==> config.mk <==
export PLATFORM = asap7
export DESIGN_NAME = b01_outp_collector
export DESIGN_NICKNAME = d
export VERILOG_FILES = /design/src/rtl/b01_outp_collector.sv
export SDC_FILE = /design/constraint.sdc
export NUM_CORES = 1
export LEC_CHECK = 0
export BUFFER_PORTS_ARGS = -buffer_cell BUFx4_ASAP7_75t_R
export CORE_UTILIZATION = 58
export CORNER = BC
export DETAILED_ROUTE_END_ITERATION = 10
export GPL_TIMING_DRIVEN = 0
export PLACE_DENSITY = 0.92
export SLEW_MARGIN = 10
export SYNTH_ARGS = -nofsm -noshare
export SYNTH_HDL_FRONTEND = slang
export SYNTH_SLANG_ARGS = --single-unit
==> constraint.sdc <==
# times in ps, capacitances in fF
create_clock -name clock_i -period 220 [get_ports clock_i]
set_input_delay 44 -clock clock_i [delete_from_list [all_inputs] [get_ports clock_i]]
set_output_delay 44 -clock clock_i [all_outputs]
set_load 0.5 [all_outputs]
==> src/rtl/b01_outp_collector.sv <==
// b01_outp_collector
// Collects the serial OUTP/OVERFLW stream of the b01 flow comparator and packs
// OUTP LSB-first into WIDTH-bit words. Finished (or flushed) words move into a
// one-entry valid/ready output buffer that drains at the consumer's pace.
// Optional feature macro: B01_OVF_COUNT_EN adds a saturating counter of
// OVERFLW rising events on OVF_CNT; without it OVF_CNT is tied to 0.
module b01_outp_collector #(
    parameter int WIDTH = 8,
    parameter int CNT_W = 4
) (
    input  logic                         clock_i,
    input  logic                         reset_i,
    input  logic                         outp_i,
    input  logic                         overflw_i,
    input  logic                         bit_en_i,
    input  logic                         flush_i,
    output logic [WIDTH-1:0]             word_data_o,
    output logic [$clog2(WIDTH+1)-1:0]   word_len_o,
    output logic                         word_ovf_o,
    output logic                         word_valid_o,
    input  logic                         word_ready_i,
    output logic                         drop_o,
    output logic [CNT_W-1:0]             ovf_cnt_o
);

    localparam int LEN_W = $clog2(WIDTH+1);
    localparam logic [LEN_W-1:0] FULL_CNT = LEN_W'(WIDTH);

    // FILL: collecting bits (cnt < WIDTH); HOLD: complete word waiting for the buffer
    localparam logic [0:0] ST_FILL = 1'b0;
    localparam logic [0:0] ST_HOLD = 1'b1;

    logic [0:0]       state_q, state_d;
    logic [WIDTH-1:0] asmData_q, asmData_d;
    logic [LEN_W-1:0] cnt_q, cnt_d;
    logic             stickyOvf_q, stickyOvf_d;
    logic             flushPend_q, flushPend_d;

    logic [WIDTH-1:0] bufData_q, bufData_d;
    logic [LEN_W-1:0] bufLen_q, bufLen_d;
    logic             bufOvf_q, bufOvf_d;
    logic             bufValid_q, bufValid_d;
    logic             drop_q, drop_d;

    logic             bufFree;
    logic             flushReq;
    logic [WIDTH-1:0] addData;
    logic [LEN_W-1:0] addCnt;
    logic             addOvf;
    logic             doMove;
    logic [WIDTH-1:0] moveData;
    logic [LEN_W-1:0] moveLen;
    logic             moveOvf;

    // Next-state logic: fold in this cycle's bit, then decide whether the word moves out
    always_comb begin
        bufFree  = !bufValid_q || word_ready_i;
        flushReq = flush_i || flushPend_q;

        addData = asmData_q;
        addCnt  = cnt_q;
        addOvf  = stickyOvf_q;
        if (bit_en_i && (state_q == ST_FILL)) begin
            for (int i = 0; i < WIDTH; i++) begin
                if (cnt_q == LEN_W'(i)) begin
                    addData[i] = outp_i;
                end
            end
            addCnt = cnt_q + LEN_W'(1);
            addOvf = stickyOvf_q | overflw_i;
        end

        state_d     = state_q;
        asmData_d   = asmData_q;
        cnt_d       = cnt_q;
        stickyOvf_d = stickyOvf_q;
        flushPend_d = flushPend_q;
        drop_d      = 1'b0;
        doMove      = 1'b0;
        moveData    = addData;
        moveLen     = addCnt;
        moveOvf     = addOvf;

        case (state_q)
            ST_FILL: begin
                doMove = bufFree &&
                         ((addCnt == FULL_CNT) || (flushReq && (addCnt != '0)));
                if (doMove) begin
                    asmData_d   = '0;
                    cnt_d       = '0;
                    stickyOvf_d = 1'b0;
                    flushPend_d = 1'b0;
                end else begin
                    asmData_d   = addData;
                    cnt_d       = addCnt;
                    stickyOvf_d = addOvf;
                    flushPend_d = flushReq && (addCnt != '0);
                    state_d     = (addCnt == FULL_CNT) ? ST_HOLD : ST_FILL;
                end
            end
            ST_HOLD: begin
                // A flush here is satisfied by the held word itself
                flushPend_d = 1'b0;
                moveData    = asmData_q;
                moveLen     = cnt_q;
                moveOvf     = stickyOvf_q;
                if (bufFree) begin
                    doMove  = 1'b1;
                    state_d = ST_FILL;
                    if (bit_en_i) begin
                        asmData_d   = {{(WIDTH-1){1'b0}}, outp_i};
                        cnt_d       = LEN_W'(1);
                        stickyOvf_d = overflw_i;
                    end else begin
                        asmData_d   = '0;
                        cnt_d       = '0;
                        stickyOvf_d = 1'b0;
                    end
                end else begin
                    drop_d = bit_en_i;
                end
            end
            default: begin
                state_d = ST_FILL;
            end
        endcase

        bufData_d  = bufData_q;
        bufLen_d   = bufLen_q;
        bufOvf_d   = bufOvf_q;
        bufValid_d = bufValid_q;
        if (doMove) begin
            bufData_d  = moveData;
            bufLen_d   = moveLen;
            bufOvf_d   = moveOvf;
            bufValid_d = 1'b1;
        end else if (word_ready_i) begin
            bufValid_d = 1'b0;
        end
    end

    // State, assembly and output buffer registers
    always_ff @(posedge clock_i) begin
        if (reset_i) begin
            state_q     <= ST_FILL;
            asmData_q   <= '0;
            cnt_q       <= '0;
            stickyOvf_q <= 1'b0;
            flushPend_q <= 1'b0;
            bufData_q   <= '0;
            bufLen_q    <= '0;
            bufOvf_q    <= 1'b0;
            bufValid_q  <= 1'b0;
            drop_q      <= 1'b0;
        end else begin
            state_q     <= state_d;
            asmData_q   <= asmData_d;
            cnt_q       <= cnt_d;
            stickyOvf_q <= stickyOvf_d;
            flushPend_q <= flushPend_d;
            bufData_q   <= bufData_d;
            bufLen_q    <= bufLen_d;
            bufOvf_q    <= bufOvf_d;
            bufValid_q  <= bufValid_d;
            drop_q      <= drop_d;
        end
    end

    assign word_data_o  = bufData_q;
    assign word_len_o   = bufLen_q;
    assign word_ovf_o   = bufOvf_q;
    assign word_valid_o = bufValid_q;
    assign drop_o       = drop_q;

`ifdef B01_OVF_COUNT_EN
    logic             prevOvf_q;
    logic [CNT_W-1:0] ovfCnt_q;

    // Count OVERFLW 0->1 transitions across sampled bits, saturating at all-ones
    always_ff @(posedge clock_i) begin
        if (reset_i) begin
            prevOvf_q <= 1'b0;
            ovfCnt_q  <= '0;
        end else if (bit_en_i) begin
            prevOvf_q <= overflw_i;
            if (overflw_i && !prevOvf_q && (ovfCnt_q != '1)) begin
                ovfCnt_q <= ovfCnt_q + CNT_W'(1);
            end
        end
    end

    assign ovf_cnt_o = ovfCnt_q;
`else
    assign ovf_cnt_o = '0;
`endif

endmodule

==> asap7_excerpts/config.mk <==
# Excerpt of asap7/config.mk
# The design's config.mk overrides what is set with ?=.
export DONT_USE_CELLS          = *x1p*_ASAP7* *xp*_ASAP7*
export DONT_USE_CELLS          += SDF* ICG*
export IO_PLACER_H             ?= M4
export IO_PLACER_V             ?= M5
export PLACE_DENSITY ?= 0.60
export MIN_ROUTING_LAYER       ?= M2
export MIN_CLK_ROUTING_LAYER   ?= M4
export MAX_ROUTING_LAYER       ?= M7
==> asap7_excerpts/tech.lef <==
# Excerpt of asap7/lef/asap7_tech_1x_201209.lef
LAYER M2
  TYPE ROUTING ;
  DIRECTION HORIZONTAL ;
  WIDTH 0.018 ;
  PITCH 0.045 0.036 ;
END M2
LAYER M3
  TYPE ROUTING ;
  DIRECTION VERTICAL ;
  PITCH 0.036 ;
  WIDTH 0.018 ;
END M3
LAYER M4
  TYPE ROUTING ;
  DIRECTION HORIZONTAL ;
  PITCH 0.048 ;
  WIDTH 0.024 ;
END M4
LAYER M5
  TYPE ROUTING ;
  DIRECTION VERTICAL ;
  PITCH 0.048 ;
  WIDTH 0.024 ;
END M5
LAYER M6
  TYPE ROUTING ;
  DIRECTION HORIZONTAL ;
  PITCH 0.064 ;
  WIDTH 0.032 ;
END M6
LAYER M7
  TYPE ROUTING ;
  DIRECTION VERTICAL ;
  PITCH 0.064 ;
  WIDTH 0.032 ;
  TYPE ROUTING ;
  DIRECTION VERTICAL ;
END M7
# Excerpt of asap7/lef/asap7sc7p5t_28_R_1x_220121a.lef
SITE asap7sc7p5t
  CLASS CORE ;
  SIZE 0.054 BY 0.270 ;
END asap7sc7p5t
==> asap7_excerpts/setRC.tcl <==
# Excerpt of asap7/setRC.tcl
# kohm/um and fF/um, for estimates until the routed wires are extracted.
set_layer_rc -layer M2 -resistance 4.62311E-02 -capacitance 1.84542E-01
set_layer_rc -layer M3 -resistance 3.63251E-02 -capacitance 1.53955E-01
set_layer_rc -layer M4 -resistance 2.03083E-02 -capacitance 1.89434E-01
set_layer_rc -layer M5 -resistance 1.93005E-02 -capacitance 1.71593E-01
set_layer_rc -layer M6 -resistance 1.18619E-02 -capacitance 1.76146E-01
set_layer_rc -layer M7 -resistance 1.25311E-02 -capacitance 1.47030E-01
set_wire_rc -signal -resistance 3.23151E-02 -capacitance 1.73323E-01
set_wire_rc -clock -resistance 5.13971E-02 -capacitance 1.44549E-01
==> asap7_excerpts/cells.lib <==
/* Parts of the Liberty data used for synthesis and timing (excerpt, values as in the source).
   Cells: for some kinds of gate, the type with the most total area after synthesis of run 1. Some
   cells of the worst setup path after layout of run 1 are included. Delay tables are given for some
   arcs of that path, cut to the rows and columns near its slews and loads. Where several tables fit
   an arc's edges, the slowest sets its delay; tables that set no delay on this path are left out.
   Further tables are examples, with their first few index points only. All files have the units and
   conditions of the first. Everything else is left out. */
/* asap7/lib/NLDM/asap7sc7p5t_AO_RVT_FF_nldm_211120.lib.gz */
library (asap7sc7p5t_AO_RVT_FF_nldm_211120) {
  delay_model : table_lookup;
  capacitive_load_unit (1,ff);
  leakage_power_unit : "1pW";
  time_unit : "1ps";
  voltage_unit : "1V";
  input_threshold_pct_fall : 50;
  input_threshold_pct_rise : 50;
  nom_temperature : 0;
  nom_voltage : 0.77;
  output_threshold_pct_fall : 50;
  output_threshold_pct_rise : 50;
  slew_lower_threshold_pct_fall : 10;
  slew_lower_threshold_pct_rise : 10;
  slew_upper_threshold_pct_fall : 90;
  slew_upper_threshold_pct_rise : 90;
  operating_conditions (PVT_0P77V_0C) {
    process : 1;
    temperature : 0;
    voltage : 0.77;
  }
  lu_table_template (delay_template_7x7_x1) {
    variable_1 : input_net_transition;
    variable_2 : total_output_net_capacitance;
  }
  cell (AO221x2_ASAP7_75t_R) {
    area : 0.16038;
    pin (Y) {
      direction : output;
      function : "(A1 * A2) + (B1 * B2) + (C)";
      max_capacitance : 92.16;
      timing () {
        related_pin : "A1";
        timing_sense : positive_unate;
        timing_type : combinational;
        when : "(A2 * !B1 * !B2 * !C)";
        cell_rise (delay_template_7x7_x1) {
          index_1 ("5, 10");
          index_2 ("2.88, 5.76, 11.52");
          values ( \
            "26.7569, 31.568, 39.907", \
            "28.1137, 32.9024, 41.266" \
          );
        }
      }
    }
    pin (A1) {
      direction : input;
      capacitance : 0.523944;
      rise_capacitance : 0.516695;
      fall_capacitance : 0.523944;
    }
    pin (A2) {
      direction : input;
      capacitance : 0.489429;
      rise_capacitance : 0.487333;
      fall_capacitance : 0.489429;
    }
    pin (B1) {
      direction : input;
      capacitance : 0.570629;
      rise_capacitance : 0.570541;
      fall_capacitance : 0.570629;
    }
    pin (B2) {
      direction : input;
      capacitance : 0.537131;
      rise_capacitance : 0.537131;
      fall_capacitance : 0.532441;
    }
    pin (C) {
      direction : input;
      capacitance : 0.533998;
      rise_capacitance : 0.526702;
      fall_capacitance : 0.533998;
    }
  }
}
/* asap7/lib/NLDM/asap7sc7p5t_INVBUF_RVT_FF_nldm_220122.lib.gz */
library (asap7sc7p5t_INVBUF_RVT_FF_nldm_211120) {
  lu_table_template (delay_template_7x7_x1) {
    variable_1 : input_net_transition;
    variable_2 : total_output_net_capacitance;
  }
  cell (BUFx6f_ASAP7_75t_R) {
    area : 0.1458;
    pin (Y) {
      direction : output;
      function : "A";
      max_capacitance : 184.32;
      timing () {
        related_pin : "A";
        timing_sense : positive_unate;
        timing_type : combinational;
        cell_rise (delay_template_7x7_x1) {
          index_1 ("20, 40");
          index_2 ("5.76, 11.52, 23.04");
          values ( \
            "17.0001, 19.9247, 25.3504", \
            "20.5212, 23.5191, 28.9429" \
          );
        }
      }
    }
    pin (A) {
      direction : input;
      capacitance : 1.33316;
      rise_capacitance : 1.33316;
      fall_capacitance : 1.32962;
    }
  }
  cell (INVx1_ASAP7_75t_R) {
    area : 0.04374;
    leakage_power () {
      value : 32.6162;
    }
    pin (Y) {
      direction : output;
      function : "!A";
      max_capacitance : 46.08;
    }
    pin (A) {
      direction : input;
      capacitance : 0.683716;
      rise_capacitance : 0.683678;
      fall_capacitance : 0.683716;
    }
  }
}
/* asap7/lib/NLDM/asap7sc7p5t_OA_RVT_FF_nldm_211120.lib.gz */
library (asap7sc7p5t_OA_RVT_FF_nldm_211120) {
  lu_table_template (delay_template_7x7_x1) {
    variable_1 : input_net_transition;
    variable_2 : total_output_net_capacitance;
  }
  cell (OA211x2_ASAP7_75t_R) {
    area : 0.11664;
    leakage_power () {
      value : 109.87;
    }
    pin (Y) {
      direction : output;
      function : "(A1 * B * C) + (A2 * B * C)";
      max_capacitance : 92.16;
    }
    pin (A1) {
      direction : input;
      capacitance : 0.541166;
      rise_capacitance : 0.536639;
      fall_capacitance : 0.541166;
    }
    pin (A2) {
      direction : input;
      capacitance : 0.570419;
      rise_capacitance : 0.570067;
      fall_capacitance : 0.570419;
    }
    pin (B) {
      direction : input;
      capacitance : 0.437017;
      rise_capacitance : 0.437017;
      fall_capacitance : 0.430291;
    }
    pin (C) {
      direction : input;
      capacitance : 0.447261;
      rise_capacitance : 0.447261;
      fall_capacitance : 0.439142;
    }
  }
  cell (OA21x2_ASAP7_75t_R) {
    area : 0.10206;
    pin (Y) {
      direction : output;
      function : "(A1 * B) + (A2 * B)";
      max_capacitance : 92.16;
      timing () {
        related_pin : "B";
        timing_sense : positive_unate;
        timing_type : combinational;
        when : "(A1 * !A2)";
        cell_rise (delay_template_7x7_x1) {
          index_1 ("10, 20, 40");
          index_2 ("1.44, 2.88, 5.76");
          values ( \
            "17.1387, 19.688, 24.067", \
            "18.9316, 21.4773, 25.8598", \
            "21.713, 24.3251, 28.7729" \
          );
        }
      }
    }
    pin (A1) {
      direction : input;
      capacitance : 0.618357;
      rise_capacitance : 0.61012;
      fall_capacitance : 0.618357;
    }
    pin (A2) {
      direction : input;
      capacitance : 0.64849;
      rise_capacitance : 0.64849;
      fall_capacitance : 0.648421;
    }
    pin (B) {
      direction : input;
      capacitance : 0.636321;
      rise_capacitance : 0.636321;
      fall_capacitance : 0.629252;
    }
  }
}
/* asap7/lib/NLDM/asap7sc7p5t_SIMPLE_RVT_FF_nldm_211120.lib.gz */
library (asap7sc7p5t_SIMPLE_RVT_FF_nldm_250407) {
  lu_table_template (delay_template_7x7) {
    variable_1 : input_net_transition;
    variable_2 : total_output_net_capacitance;
  }
  cell (AND3x2_ASAP7_75t_R) {
    area : 0.10206;
    pin (Y) {
      direction : output;
      function : "(A * B * C)";
      max_capacitance : 92.16;
      timing () {
        related_pin : "C";
        timing_sense : positive_unate;
        timing_type : combinational;
        cell_rise (delay_template_7x7) {
          index_1 ("40, 80");
          index_2 ("1.44, 2.88, 5.76");
          values ( \
            "24.8464, 27.8319, 32.7705", \
            "27.9655, 31.0326, 36.036" \
          );
        }
      }
    }
    pin (A) {
      direction : input;
      capacitance : 0.654126;
      rise_capacitance : 0.653265;
      fall_capacitance : 0.654126;
    }
    pin (B) {
      direction : input;
      capacitance : 0.612335;
      rise_capacitance : 0.612335;
      fall_capacitance : 0.60135;
    }
    pin (C) {
      direction : input;
      capacitance : 0.645518;
      rise_capacitance : 0.645518;
      fall_capacitance : 0.633676;
    }
  }
  cell (NOR2x1_ASAP7_75t_R) {
    area : 0.08748;
    cell_leakage_power : 45.8729;
    leakage_power () {
      value : 45.8729;
    }
    pin (Y) {
      direction : output;
      function : "(!A * !B)";
      max_capacitance : 46.08;
    }
    pin (A) {
      direction : input;
      capacitance : 1.08944;
      rise_capacitance : 1.05275;
      fall_capacitance : 1.08944;
    }
    pin (B) {
      direction : input;
      capacitance : 1.10419;
      rise_capacitance : 1.10419;
      fall_capacitance : 1.10223;
    }
  }
}
/* asap7/lib/NLDM/asap7sc7p5t_SEQ_RVT_FF_nldm_220123.lib */
library (asap7sc7p5t_SEQ_RVT_FF_nldm_220123) {
  lu_table_template (delay_template_7x7) {
    variable_1 : input_net_transition;
    variable_2 : total_output_net_capacitance;
  }
  power_lut_template (passive_power_template_7x1) {
    variable_1 : input_transition_time;
  }
  cell (DFFHQNx1_ASAP7_75t_R) {
    area : 0.2916;
    leakage_power () {
      value : 150.698;
    }
    pin (QN) {
      direction : output;
      function : "IQN";
      max_capacitance : 46.08;
      timing () {
        related_pin : "CLK";
        timing_sense : non_unate;
        timing_type : rising_edge;
        cell_rise (delay_template_7x7) {
          index_1 ("20, 40");
          index_2 ("1.44, 2.88, 5.76, 11.52");
          values ( \
            "41.225, 46.6707, 55.7888, 71.7458", \
            "44.9369, 50.3807, 59.4977, 75.4545" \
          );
        }
      }
    }
    pin (CLK) {
      direction : input;
      capacitance : 0.52201;
      rise_capacitance : 0.517449;
      fall_capacitance : 0.52201;
      internal_power () {
        when : "(!D * !QN)";
        fall_power (passive_power_template_7x1) {
          index_1 ("5, 10");
          values ( \
            "0.729938, 0.724046" \
          );
        }
      }
    }
    pin (D) {
      direction : input;
      capacitance : 0.62135;
      rise_capacitance : 0.62135;
      fall_capacitance : 0.619256;
    }
    ff (IQN,IQNN) {
      clocked_on : "CLK";
      next_state : "!D";
    }
  }
}
# == Use of the excerpt's cells after synthesis of run 1 ==
# synth_cell_usage
lib_cell,count,total_area_um2
DFFHQNx1,30,8.748
INVx1,30,1.312
OA211x2,10,1.166
NOR2x1,12,1.050
OA21x2,8,0.816
BUFx6f,4,0.583
AO221x2,1,0.160
AND3x2,1,0.102
types not in the excerpt (30),112,11.810
total,208,25.748

# == Cell delays on the worst setup path of the routed design of run 1 ==
# Extracted parasitics: loads include the wires, and delays are computed at the effective capacitance, not at the whole load.
# layout_launch
path_kind,register to register
launch_clk_at_ps,36.8
# layout_arcs
lib_cell,pins,edge_in_out,input_wire_delay_ps,input_slew_ps,output_load_fF,arc_delay_ps,t_out_ps
DFFHQNx1,CLK->QN,rise->rise,0.0,22.0,5.59,55.3,92.1
AND3x2,C->Y,rise->rise,0.5,42.1,4.68,30.8,123.3
AO211x2,A2->Y,rise->rise,0.7,21.5,0.64,21.8,145.8
AO221x2,A1->Y,rise->rise,0.0,7.2,6.23,32.3,178.2
BUFx6f,A->Y,rise->rise,0.8,26.0,6.80,18.3,197.3
AO22x1,B2->Y,rise->rise,0.8,11.2,1.16,18.4,216.5
OA21x2,B->Y,rise->rise,0.2,11.8,0.77,16.3,232.9
# layout_path_end
arrival_time_ps,233.0
required_time_ps,249.3
setup_slack_ps,16.2

==> flow_summary.json, run 1 <==
{
  "cts_max_level": 2,
  "finalMaxSlewViolations": 0,
  "r2r-start": "cnt_q[0]",
  "grtUsageTotal_pct": 8.17,
  "path_class": "reg -> reg",
  "crit_fanout": 10,
  "rows": 24,
  "leakagePower_nw": 19.8,
  "cts_root_buf": "BUFx2",
  "die_area_um2": 75.0,
  "ys_top_cells_by_area": "DFFHQNx1, INVx1, OA211x2, NOR2x1, AO32x1",
  "critPathRequiredTime_ps": 249,
  "initial_utilization_pct": 60.3,
  "numCtsBuffers": 5,
  "fmax_mhz": 4910,
  "grt_pass1_wl_um": 795,
  "synth_warnings": 1,
  "p_comb_share_pct": 20.8,
  "drc": 0,
  "post-dp-hpwl_um": 363,
  "clock_latency_ps": 37,
  "finClkSkew_ps": 2.99,
  "p_int_mw": 0.362,
  "first_global_vias": 1872,
  "synth.avg_cell_area_um2": 0.124,
  "slew_headroom_pct": 86.2,
  "wirelength_um": 475,
  "holdPathStages": 3,
  "clk_path_buf_depth": 2,
  "cp_slowest_stage_delay_ps": 55,
  "timing.critical_path.buf_inv": 1,
  "status": "complete, no violations",
  "cts_hold_buf": 0,
  "portBuffers": 21,
  "power_density_nw_per_um2": 16100,
  "fin_crit_sh_pct": 92.6,
  "synth_top_area_cell": "DFFHQNx1",
  "min_path_type": "in -> reg",
  "path_clk_slew_ps": 22,
  "r2r-end": "word_data_o[6]",
  "hold_viol": 0,
  "start_kind": "flop",
  "ant_nets": 0,
  "p_seq_share_pct": 45.8,
  "synth.top_cell.area_share_pct": 34.0,
  "core_um2": 42.7,
  "rr_worst_depth": 6,
  "die_h_um": 8.66,
  "tightest_slew_ps": 44.0,
  "first_pass_iters": 4,
  "hold_end": "drop_o",
  "clkPwrFrac_pct": 33.4,
  "setup_viol": 0,
  "fin_nets": 246,
  "grt_setup_unrepaired": "no",
  "synth_cell_types": 38,
  "antenna_cells": 0,
  "synthCells": 208,
  "ff2ff_setup_slack_ps": 16,
  "min_period_ps": 204,
  "switchingPower_mw": 0.127,
  "cpLargestDelayFamily": "compound AO/OA/AOI/OAI gates",
  "synth.yosys.seq_area_share_pct": 34.0,
  "tritoncts": "done",
  "max_cap_violations": 0,
  "gp_congestion": 0.489,
  "postCtsSetupBuffers": 0,
  "ctsResizeCount": 0,
  "hold_start": "reset_i",
  "drive_gt1_share_pct": 40.6,
  "max-vdd-ir-drop_v": 0.00313,
  "crit_chain": "AND3x2 > AO211x2 > AO221x2 > BUFx6f > AO22x1 > OA21x2",
  "wl_per_cell_um": 1.66,
  "critPathArrivalTime_ps": 233,
  "synth-seq-cells": 30,
  "cp_num_cells": 6,
  "via_count": 1930,
  "clock-sinks": 30,
  "io_pins": 26,
  "grt_max_degree": 11,
  "end_kind": "flop",
  "drt_iter0_drc": 46,
  "vias_per_cell": 6.72,
  "area.growth.synth_to_final_pct": 17.5,
  "fillers": 212,
  "cp_slowest_cell": "DFFHQNx1",
  "die_w_um": 8.66,
  "netSwitchingFraction_pct": 25.9,
  "setup_tns_ps": 0,
  "grt-ovfl-total": 0,
  "syn_area_um2": 25.7,
  "whs_ps": 27.9
}
## worst register-to-register path, delay by kind of cell (launching register included)
family / cells / stage delay (ps)
buffers and inverters: 1 / 19
AO/OA/AOI/OAI: 4 / 91
AND/OR/NAND/NOR: 1 / 31
flip-flops: 1 / 55
## power by group through the flow
| stage | registers [mW] | clock network, mW | logic [mW] |
|---|---|---|---|
| finish | 0.224 | 0.163 | 0.102 |
| global route | 0.224 | 0.171 | 0.105 |
| CTS | 0.224 | 0.164 | 0.101 |
| detailed placement | 0.232 | 0 | 0.101 |
| global placement | 0.232 | 0 | 0.100 |
| floorplan | 0.232 | 0 | 0.0752 |
## metal layers
| layer | track usage (%) | share of wire, % | wire length [µm] | up-vias |
|---|---|---|---|---|
| M3 | 17.1 | 50 | 238 | 95 |
| M5 | 3.02 | 3.6 | 17 | 0 |
| M1 | - | - | - | 786 |
| M6 | 0 | 0 | 0 | 0 |
| M2 | 16.6 | 36 | 173 | 1029 |
| M4 | 2.72 | 9.7 | 46 | 20 |
| M7 | 0 | 0 | 0 | - |
## cells in the mapped netlist, drive strengths merged
| cell | count |
|---|---|
| AO21 | 17 |
| INV | 32 |
| NOR2 | 12 |
| AND2 | 6 |
| DFFHQN | 30 |
| NAND2 | 9 |
| OA21 | 8 |
| AO22 | 2 |
| OR5 | 6 |
| XNOR2 | 3 |
| NOR3 | 1 |
| AND5 | 4 |
| BUF | 20 |
| OR4 | 4 |
| AOI21 | 2 |
| AOI211 | 2 |
| AO32 | 8 |
| OAI21 | 1 |
| OA211 | 10 |
| AO221 | 1 |
| AO211 | 2 |
| OA31 | 1 |
| AND4 | 8 |
| TIELO | 1 |
| OR2 | 2 |
| AND3 | 11 |
| OR3 | 5 |
## state kept, by name (all words and copies together) (netlist names)
signal / count
cnt_q: 4
word_data_o: 8
state_q: 1
word_len_o: 4
flushPend_q: 1
asmData_q: 8
word_ovf_o: 1
word_valid_o: 1
stickyOvf_q: 1
drop_o: 1
## cell usage in the layout, fill, tap and decap left out, types with 3 or more instances in the layout
master | netlist | final
BUFx3 | 3 | 3
AO21x1 | 9 | 9
AND3x1 | 10 | 10
BUFx6f | 4 | 4
TIELOx1 | 1 | 4
OR4x1 | 3 | 3
OR5x1 | 6 | 6
AND2x2 | 5 | 5
AO32x1 | 8 | 8
NOR2x1 | 12 | 12
AO21x2 | 8 | 8
BUFx2 | 12 | 17
INVx1 | 30 | 30
DFFHQNx1 | 30 | 30
OA21x2 | 8 | 8
OR3x1 | 5 | 5
XNOR2x2 | 3 | 3
AND5x1 | 4 | 4
AND4x1 | 7 | 7
OA211x2 | 10 | 10
NAND2x1 | 7 | 7
BUFx4 | 0 | 21
## per-stage QoR
step                instance area (µm²)  utilization, %  instances  power (mW)  worst slack, ps
floorplan                          25.9               -        211       0.307             23.7
global placement                   29.4            68.9        280       0.332             13.5
detailed placement                 29.4            68.9        280       0.333             13.0
CTS                                30.3            70.9        287       0.489             15.9
global route                       30.3            70.9        287       0.501             11.5
finish                             30.3            70.9        287       0.489             16.2
## worst max-delay path by stage
stage	startpoint	endpoint	slack, ps
floorplan	cnt_q[0]	word_len_o[1]	24
global placement	bit_en_i	stickyOvf_q	14
detailed placement	bit_en_i	stickyOvf_q	13
CTS	cnt_q[0]	word_data_o[6]	16
global route	cnt_q[0]	word_data_o[6]	12
finish	cnt_q[0]	word_data_o[6]	16
## kinds of logic after synthesis
| group | after synthesis | share of synthesized area [%] |
|---|---|---|
| flip-flops | 30 | 34.0 |
| buffers and inverters | 52 | 12.9 |
| XOR/XNOR | 3 | 1.87 |
| other | 1 | 0.170 |
| AO/OA/AOI/OAI | 54 | 24.6 |
| AND/OR/NAND/NOR | 68 | 26.6 |
## final cells by class
class                   instances  area, µm²  area share (%)
multi-input cells             125       13.6            45.1
flip-flops and latches         30       8.75            28.9
repair buffers                 21       2.14            7.08
plain buffers                  20       1.84            6.07
inverters                      32       1.47            4.87
well taps                      48       1.40            4.63
clock buffers                   7      0.831            2.75
tie cells                       4      0.175           0.578
Power figures use the tool's default switching activity.
==> inputs of run 2 (changes only) <==
--- a/config.mk
+++ b/config.mk
@@ -6,7 +6,9 @@
 export NUM_CORES = 1
 export LEC_CHECK = 0
 export BUFFER_PORTS_ARGS = -buffer_cell BUFx4_ASAP7_75t_R
-export CORE_UTILIZATION = 58
+export CELL_PAD_IN_SITES_DETAIL_PLACEMENT = 1
+export CELL_PAD_IN_SITES_GLOBAL_PLACEMENT = 1
+export CORE_UTILIZATION = 45
 export CORNER = BC
 export DETAILED_ROUTE_END_ITERATION = 10
 export GPL_TIMING_DRIVEN = 0
==> run 2 against run 1 <==
Worst hold slack about the same; sequential share of layout area decreased by 0.12 points; register-to-register slack is essentially flat; die area rose by 22%; combinational power barely moved; final area up 0.43%; sequential power about the same; first-iteration DRC count increased by 33%; routed wire length is 9.7% higher; largest cell class unchanged.
==> flow_summary.json, run 2 (synthesized netlist as in run 1, its figures left out) <==
{
  "grtUsageTotal_pct": 7.66,
  "switchingPower_mw": 0.129,
  "io_pins": 26,
  "grt_pass1_wl_um": 876,
  "final_cell_mix": "INVx1, DFFHQNx1, BUFx4, BUFx2, NOR2x1",
  "drive_gt1_share_pct": 40.8,
  "cts_root_buf": "BUFx2",
  "postCtsSetupBuffers": 0,
  "first_pass_iters": 4,
  "initial_utilization_pct": 47.1,
  "die_w_um": 9.56,
  "grt_max_degree": 11,
  "fmax_mhz": 4930,
  "cts_max_level": 2,
  "max_cap_violations": 0,
  "via_count": 1950,
  "fin_nets": 246,
  "critPathArrivalTime_ps": 233,
  "ant_nets": 0,
  "ctsResizeCount": 0,
  "portBuffers": 21,
  "clock_latency_ps": 38,
  "multi_input_area_um2": 13.6,
  "r2r-start": "cnt_q[0]",
  "rr_worst_depth": 6,
  "cts_hold_buf": 0,
  "critPathRequiredTime_ps": 250,
  "antenna_cells": 0,
  "path_class": "reg -> reg",
  "start_kind": "flop",
  "die_area_um2": 91.5,
  "drc": 0,
  "area.growth.synth_to_final_pct": 18.0,
  "tritoncts": "done",
  "end_kind": "flop",
  "min_path_type": "in -> reg",
  "fin_crit_sh_pct": 92.2,
  "path_clk_slew_ps": 22,
  "clkPwrFrac_pct": 31.7,
  "hold_end": "drop_o",
  "fillers": 413,
  "fin_area_um2": 30.4,
  "place_area_um2": 29.6,
  "status": "complete, no violations",
  "clk_path_buf_depth": 2,
  "rows": 27,
  "hold_start": "reset_i",
  "numCtsBuffers": 5,
  "r2r-end": "word_len_o[0]",
  "wirelength_um": 521,
  "setup_viol": 0,
  "core_um2": 54.7,
  "finClkSkew_ps": 3.09,
  "drt_iter0_drc": 61,
  "regArea_um2": 8.75,
  "p_int_mw": 0.348,
  "netSwitchingFraction_pct": 27.1,
  "leakagePower_nw": 19.7,
  "gp_congestion": 0.507,
  "vias_per_cell": 6.63,
  "min_period_ps": 203,
  "grt_setup_unrepaired": "no",
  "setup_tns_ps": 0,
  "ff2ff_setup_slack_ps": 17,
  "crit_fanout": 10,
  "clock-sinks": 30,
  "die_h_um": 9.56,
  "post-dp-hpwl_um": 401,
  "hold_viol": 0,
  "power_density_nw_per_um2": 15700,
  "slew_headroom_pct": 86.7,
  "tightest_slew_ps": 42.5,
  "p_seq_share_pct": 46.9,
  "finalMaxSlewViolations": 0,
  "holdPathStages": 3,
  "max-vdd-ir-drop_v": 0.00476,
  "first_global_vias": 1906,
  "grt-ovfl-total": 0,
  "wl_per_cell_um": 1.77,
  "p_comb_share_pct": 21.4
}
-- run 2: cell types whose count changed in the layout (fill, tap and decap cells not counted), sizes merged --
| cell | previous run | this run |
|---|---|---|
| BUF | 48 | 49 |
-- run 2: worst max-delay path by stage --
stage,start,to,slack [ps]
4_1_cts,cnt_q[0],word_len_o[0],18
3_5_place_dp,bit_en_i,stickyOvf_q,12
3_3_place_gp,bit_en_i,stickyOvf_q,13
2_1_floorplan,cnt_q[0],word_len_o[1],24
5_1_grt,cnt_q[0],word_data_o[6],13
6_report,cnt_q[0],word_len_o[0],17
-- run 2: final cells by class --
type                            instances  area share (%)
Sequential cell                        30            28.8
Tie cell                                4           0.576
Multi-Input combinational cell        125            44.9
Buffer                                 20            6.05
Clock buffer                            8            2.59
Timing Repair Buffer                   21            7.05
Tap cell                               54            5.18
Inverter                               32            4.85
-- run 2: power by group through the flow --
stage,sequential (mW),clock [mW],combinational [mW]
6_report,0.224,0.151,0.102
5_1_grt,0.224,0.159,0.107
4_1_cts,0.224,0.152,0.102
3_5_place_dp,0.232,0,0.102
3_3_place_gp,0.232,0,0.101
2_1_floorplan,0.232,0,0.0752
-- run 2: layer usage --
layer / up-vias / global-route usage (%) / wire length [µm]
M1: 787 / - / -
M2: 1047 / 16.5 / 203
M3: 95 / 15.6 / 256
M4: 21 / 2.34 / 41
M5: 0 / 2.59 / 19
M6: 0 / 0 / 0
M7: - / 0 / 0
-- run 2: worst max-delay path: stages (launching register included) --
cell	delay (ps)
DFFHQNx1	55
AND3x2	31
AO211x2	22
AO221x2	33
BUFx6f	18
AND4x1	23
AO21x2	12
-- run 2: per-stage QoR --
step                hold WS, ps  instances  power [mW]  setup WS [ps]  utilization (%)
floorplan                  39.1        211       0.307           23.7                -
global route               27.3        294       0.490           12.5             55.5
global placement           40.3        286       0.333           12.7             54.1
detailed placement         41.1        286       0.334           11.8             54.1
finish                     27.9        294       0.477           17.1             55.5
CTS                        27.1        294       0.479           17.7             55.5
==> inputs of run 3 (changes only) <==
--- a/config.mk
+++ b/config.mk
@@ -5,12 +5,12 @@
 export SDC_FILE = /design/constraint.sdc
 export NUM_CORES = 1
 export LEC_CHECK = 0
-export BUFFER_PORTS_ARGS = -buffer_cell BUFx4_ASAP7_75t_R
 export CELL_PAD_IN_SITES_DETAIL_PLACEMENT = 1
 export CELL_PAD_IN_SITES_GLOBAL_PLACEMENT = 1
-export CORE_UTILIZATION = 45
+export CORE_UTILIZATION = 49
 export CORNER = BC
 export DETAILED_ROUTE_END_ITERATION = 10
+export DONT_BUFFER_PORTS = 1
 export GPL_TIMING_DRIVEN = 0
 export PLACE_DENSITY = 0.92
 export SLEW_MARGIN = 10
==> run 3 against run 2 <==
Sequential share of layout area up 2.2 points; global-route usage is 0.15 points higher; worst hold slack worse by 20 ps; first-iteration DRC count is 18% lower; sequential cell count unchanged; clock-buffer cell count unchanged; die area fell by 6.5%; final cell count down 7.8%; total power decreased by 3.9%; via count fell by 4.6%; largest power group unchanged.
==> flow_summary.json, run 3 (synthesized netlist as in run 1, its figures left out) <==
{
  "max_cap_violations": 0,
  "postCtsSetupBuffers": 0,
  "post-dp-hpwl_um": 395,
  "min_period_ps": 206,
  "cts_root_buf": "BUFx2",
  "first_global_vias": 1800,
  "ctsResizeCount": 0,
  "crit_chain": "AND3x2 > AO211x2 > AO221x2 > BUFx6f > AND4x1 > AO21x2",
  "tightest_slew_ps": 43.1,
  "final_util_pct": 55.9,
  "path_clk_slew_ps": 22,
  "ant_nets": 0,
  "initial_utilization_pct": 51.1,
  "via_count": 1860,
  "finClkSkew_ps": 3.21,
  "numCtsBuffers": 5,
  "cts_hold_buf": 0,
  "first_pass_iters": 3,
  "wirelength_um": 514,
  "critPathRequiredTime_ps": 250,
  "timing.critical_path.buf_inv": 1,
  "grt-ovfl-total": 0,
  "setup_viol": 0,
  "crit_fanout": 10,
  "die_w_um": 9.25,
  "wl_per_cell_um": 1.90,
  "cp_slowest_cell": "DFFHQNx1",
  "grt_max_degree": 11,
  "io_pins": 26,
  "drt_iter0_drc": 50,
  "fillers": 370,
  "drc": 0,
  "max-vdd-ir-drop_v": 0.00284,
  "vias_per_cell": 6.86,
  "tritoncts": "done",
  "cp_slowest_stage_delay_ps": 56,
  "min_path_type": "in -> reg",
  "die_h_um": 9.25,
  "grt_setup_unrepaired": "no",
  "clk_path_buf_depth": 2,
  "fmax_mhz": 4850,
  "grt_pass1_wl_um": 869,
  "rows": 26,
  "fin_nets": 225,
  "cts_max_level": 2,
  "setup_tns_ps": 0,
  "final_cell_mix": "INVx1, DFFHQNx1, BUFx2, NOR2x1",
  "fin_crit_sh_pct": 93.7,
  "power_density_nw_per_um2": 16300,
  "portBuffers": 0,
  "antenna_cells": 0,
  "clock_latency_ps": 37,
  "drive_gt1_share_pct": 35.2,
  "critPathArrivalTime_ps": 236,
  "die_area_um2": 85.5,
  "finalMaxSlewViolations": 0,
  "cpLargestDelayFamily": "compound AO/OA/AOI/OAI gates",
  "hold_viol": 0,
  "start_kind": "flop",
  "grtUsageTotal_pct": 7.80,
  "end_kind": "flop",
  "clock-sinks": 30,
  "leakagePower_nw": 17.8,
  "slew_headroom_pct": 86.5,
  "gp_congestion": 0.501,
  "core_um2": 50.4,
  "status": "complete, no violations",
  "area.growth.synth_to_final_pct": 9.46,
  "path_class": "reg -> reg"
}
-- run 3: changes by cell type in the layout (fill, tap and decap cells not counted), sizes merged --
cell  change
BUF      -21
-- run 3: per-layer routing --
| layer | up-vias | routed length, µm | track usage (%) |
|---|---|---|---|
| M1 | 745 | - | - |
| M2 | 1006 | 199 | 16.9 |
| M3 | 90 | 262 | 16.5 |
| M4 | 19 | 37 | 2.41 |
| M5 | 0 | 15 | 1.87 |
| M6 | 0 | 0 | 0 |
| M7 | - | 0 | 0 |
-- run 3: power by group --
part           leakage, nW  switching (mW)  total (mW)  internal (mW)
sequential            4.91         0.00578       0.224          0.218
clock                0.576          0.0727       0.150         0.0777
combinational         12.3          0.0444      0.0843         0.0398
total                 17.8           0.123       0.459          0.336
-- run 3: final cells by class --
class	instances	area, µm²	share of cell area (%)
Multi-Input combinational cell	125	13.6	48.4
Sequential cell	30	8.75	31.0
Buffer	20	1.84	6.52
Tap cell	52	1.52	5.38
Inverter	32	1.47	5.23
Clock buffer	8	0.787	2.79
Tie cell	4	0.175	0.621
-- run 3: path summary, 6_finish.rpt --
path / cells after the start / slack, ps / end / from
hold reg to reg: 1 / 42 / word_ovf_o / word_ovf_o
setup reg to reg: 6 / 14 / word_len_o[0] / cnt_q[0]
hold / removal: 2 / 8 / drop_o / reset_i
setup / recovery: 6 / 14 / word_len_o[0] / cnt_q[0]
-- run 3: through the flow --
| step | instance area, µm² | power [mW] | hold WS [ps] | std cells | worst slack, ps |
|---|---|---|---|---|---|
| finish | 28.2 | 0.459 | 8.26 | 271 | 13.8 |
| global route | 28.2 | 0.472 | 6.03 | 271 | 11.2 |
| CTS | 28.2 | 0.460 | 7.70 | 271 | 15.2 |
| detailed placement | 27.4 | 0.316 | 41.5 | 263 | 13.4 |
| global placement | 27.4 | 0.315 | 40.4 | 263 | 15.7 |
| floorplan | 25.9 | 0.307 | 39.1 | 211 | 23.7 |
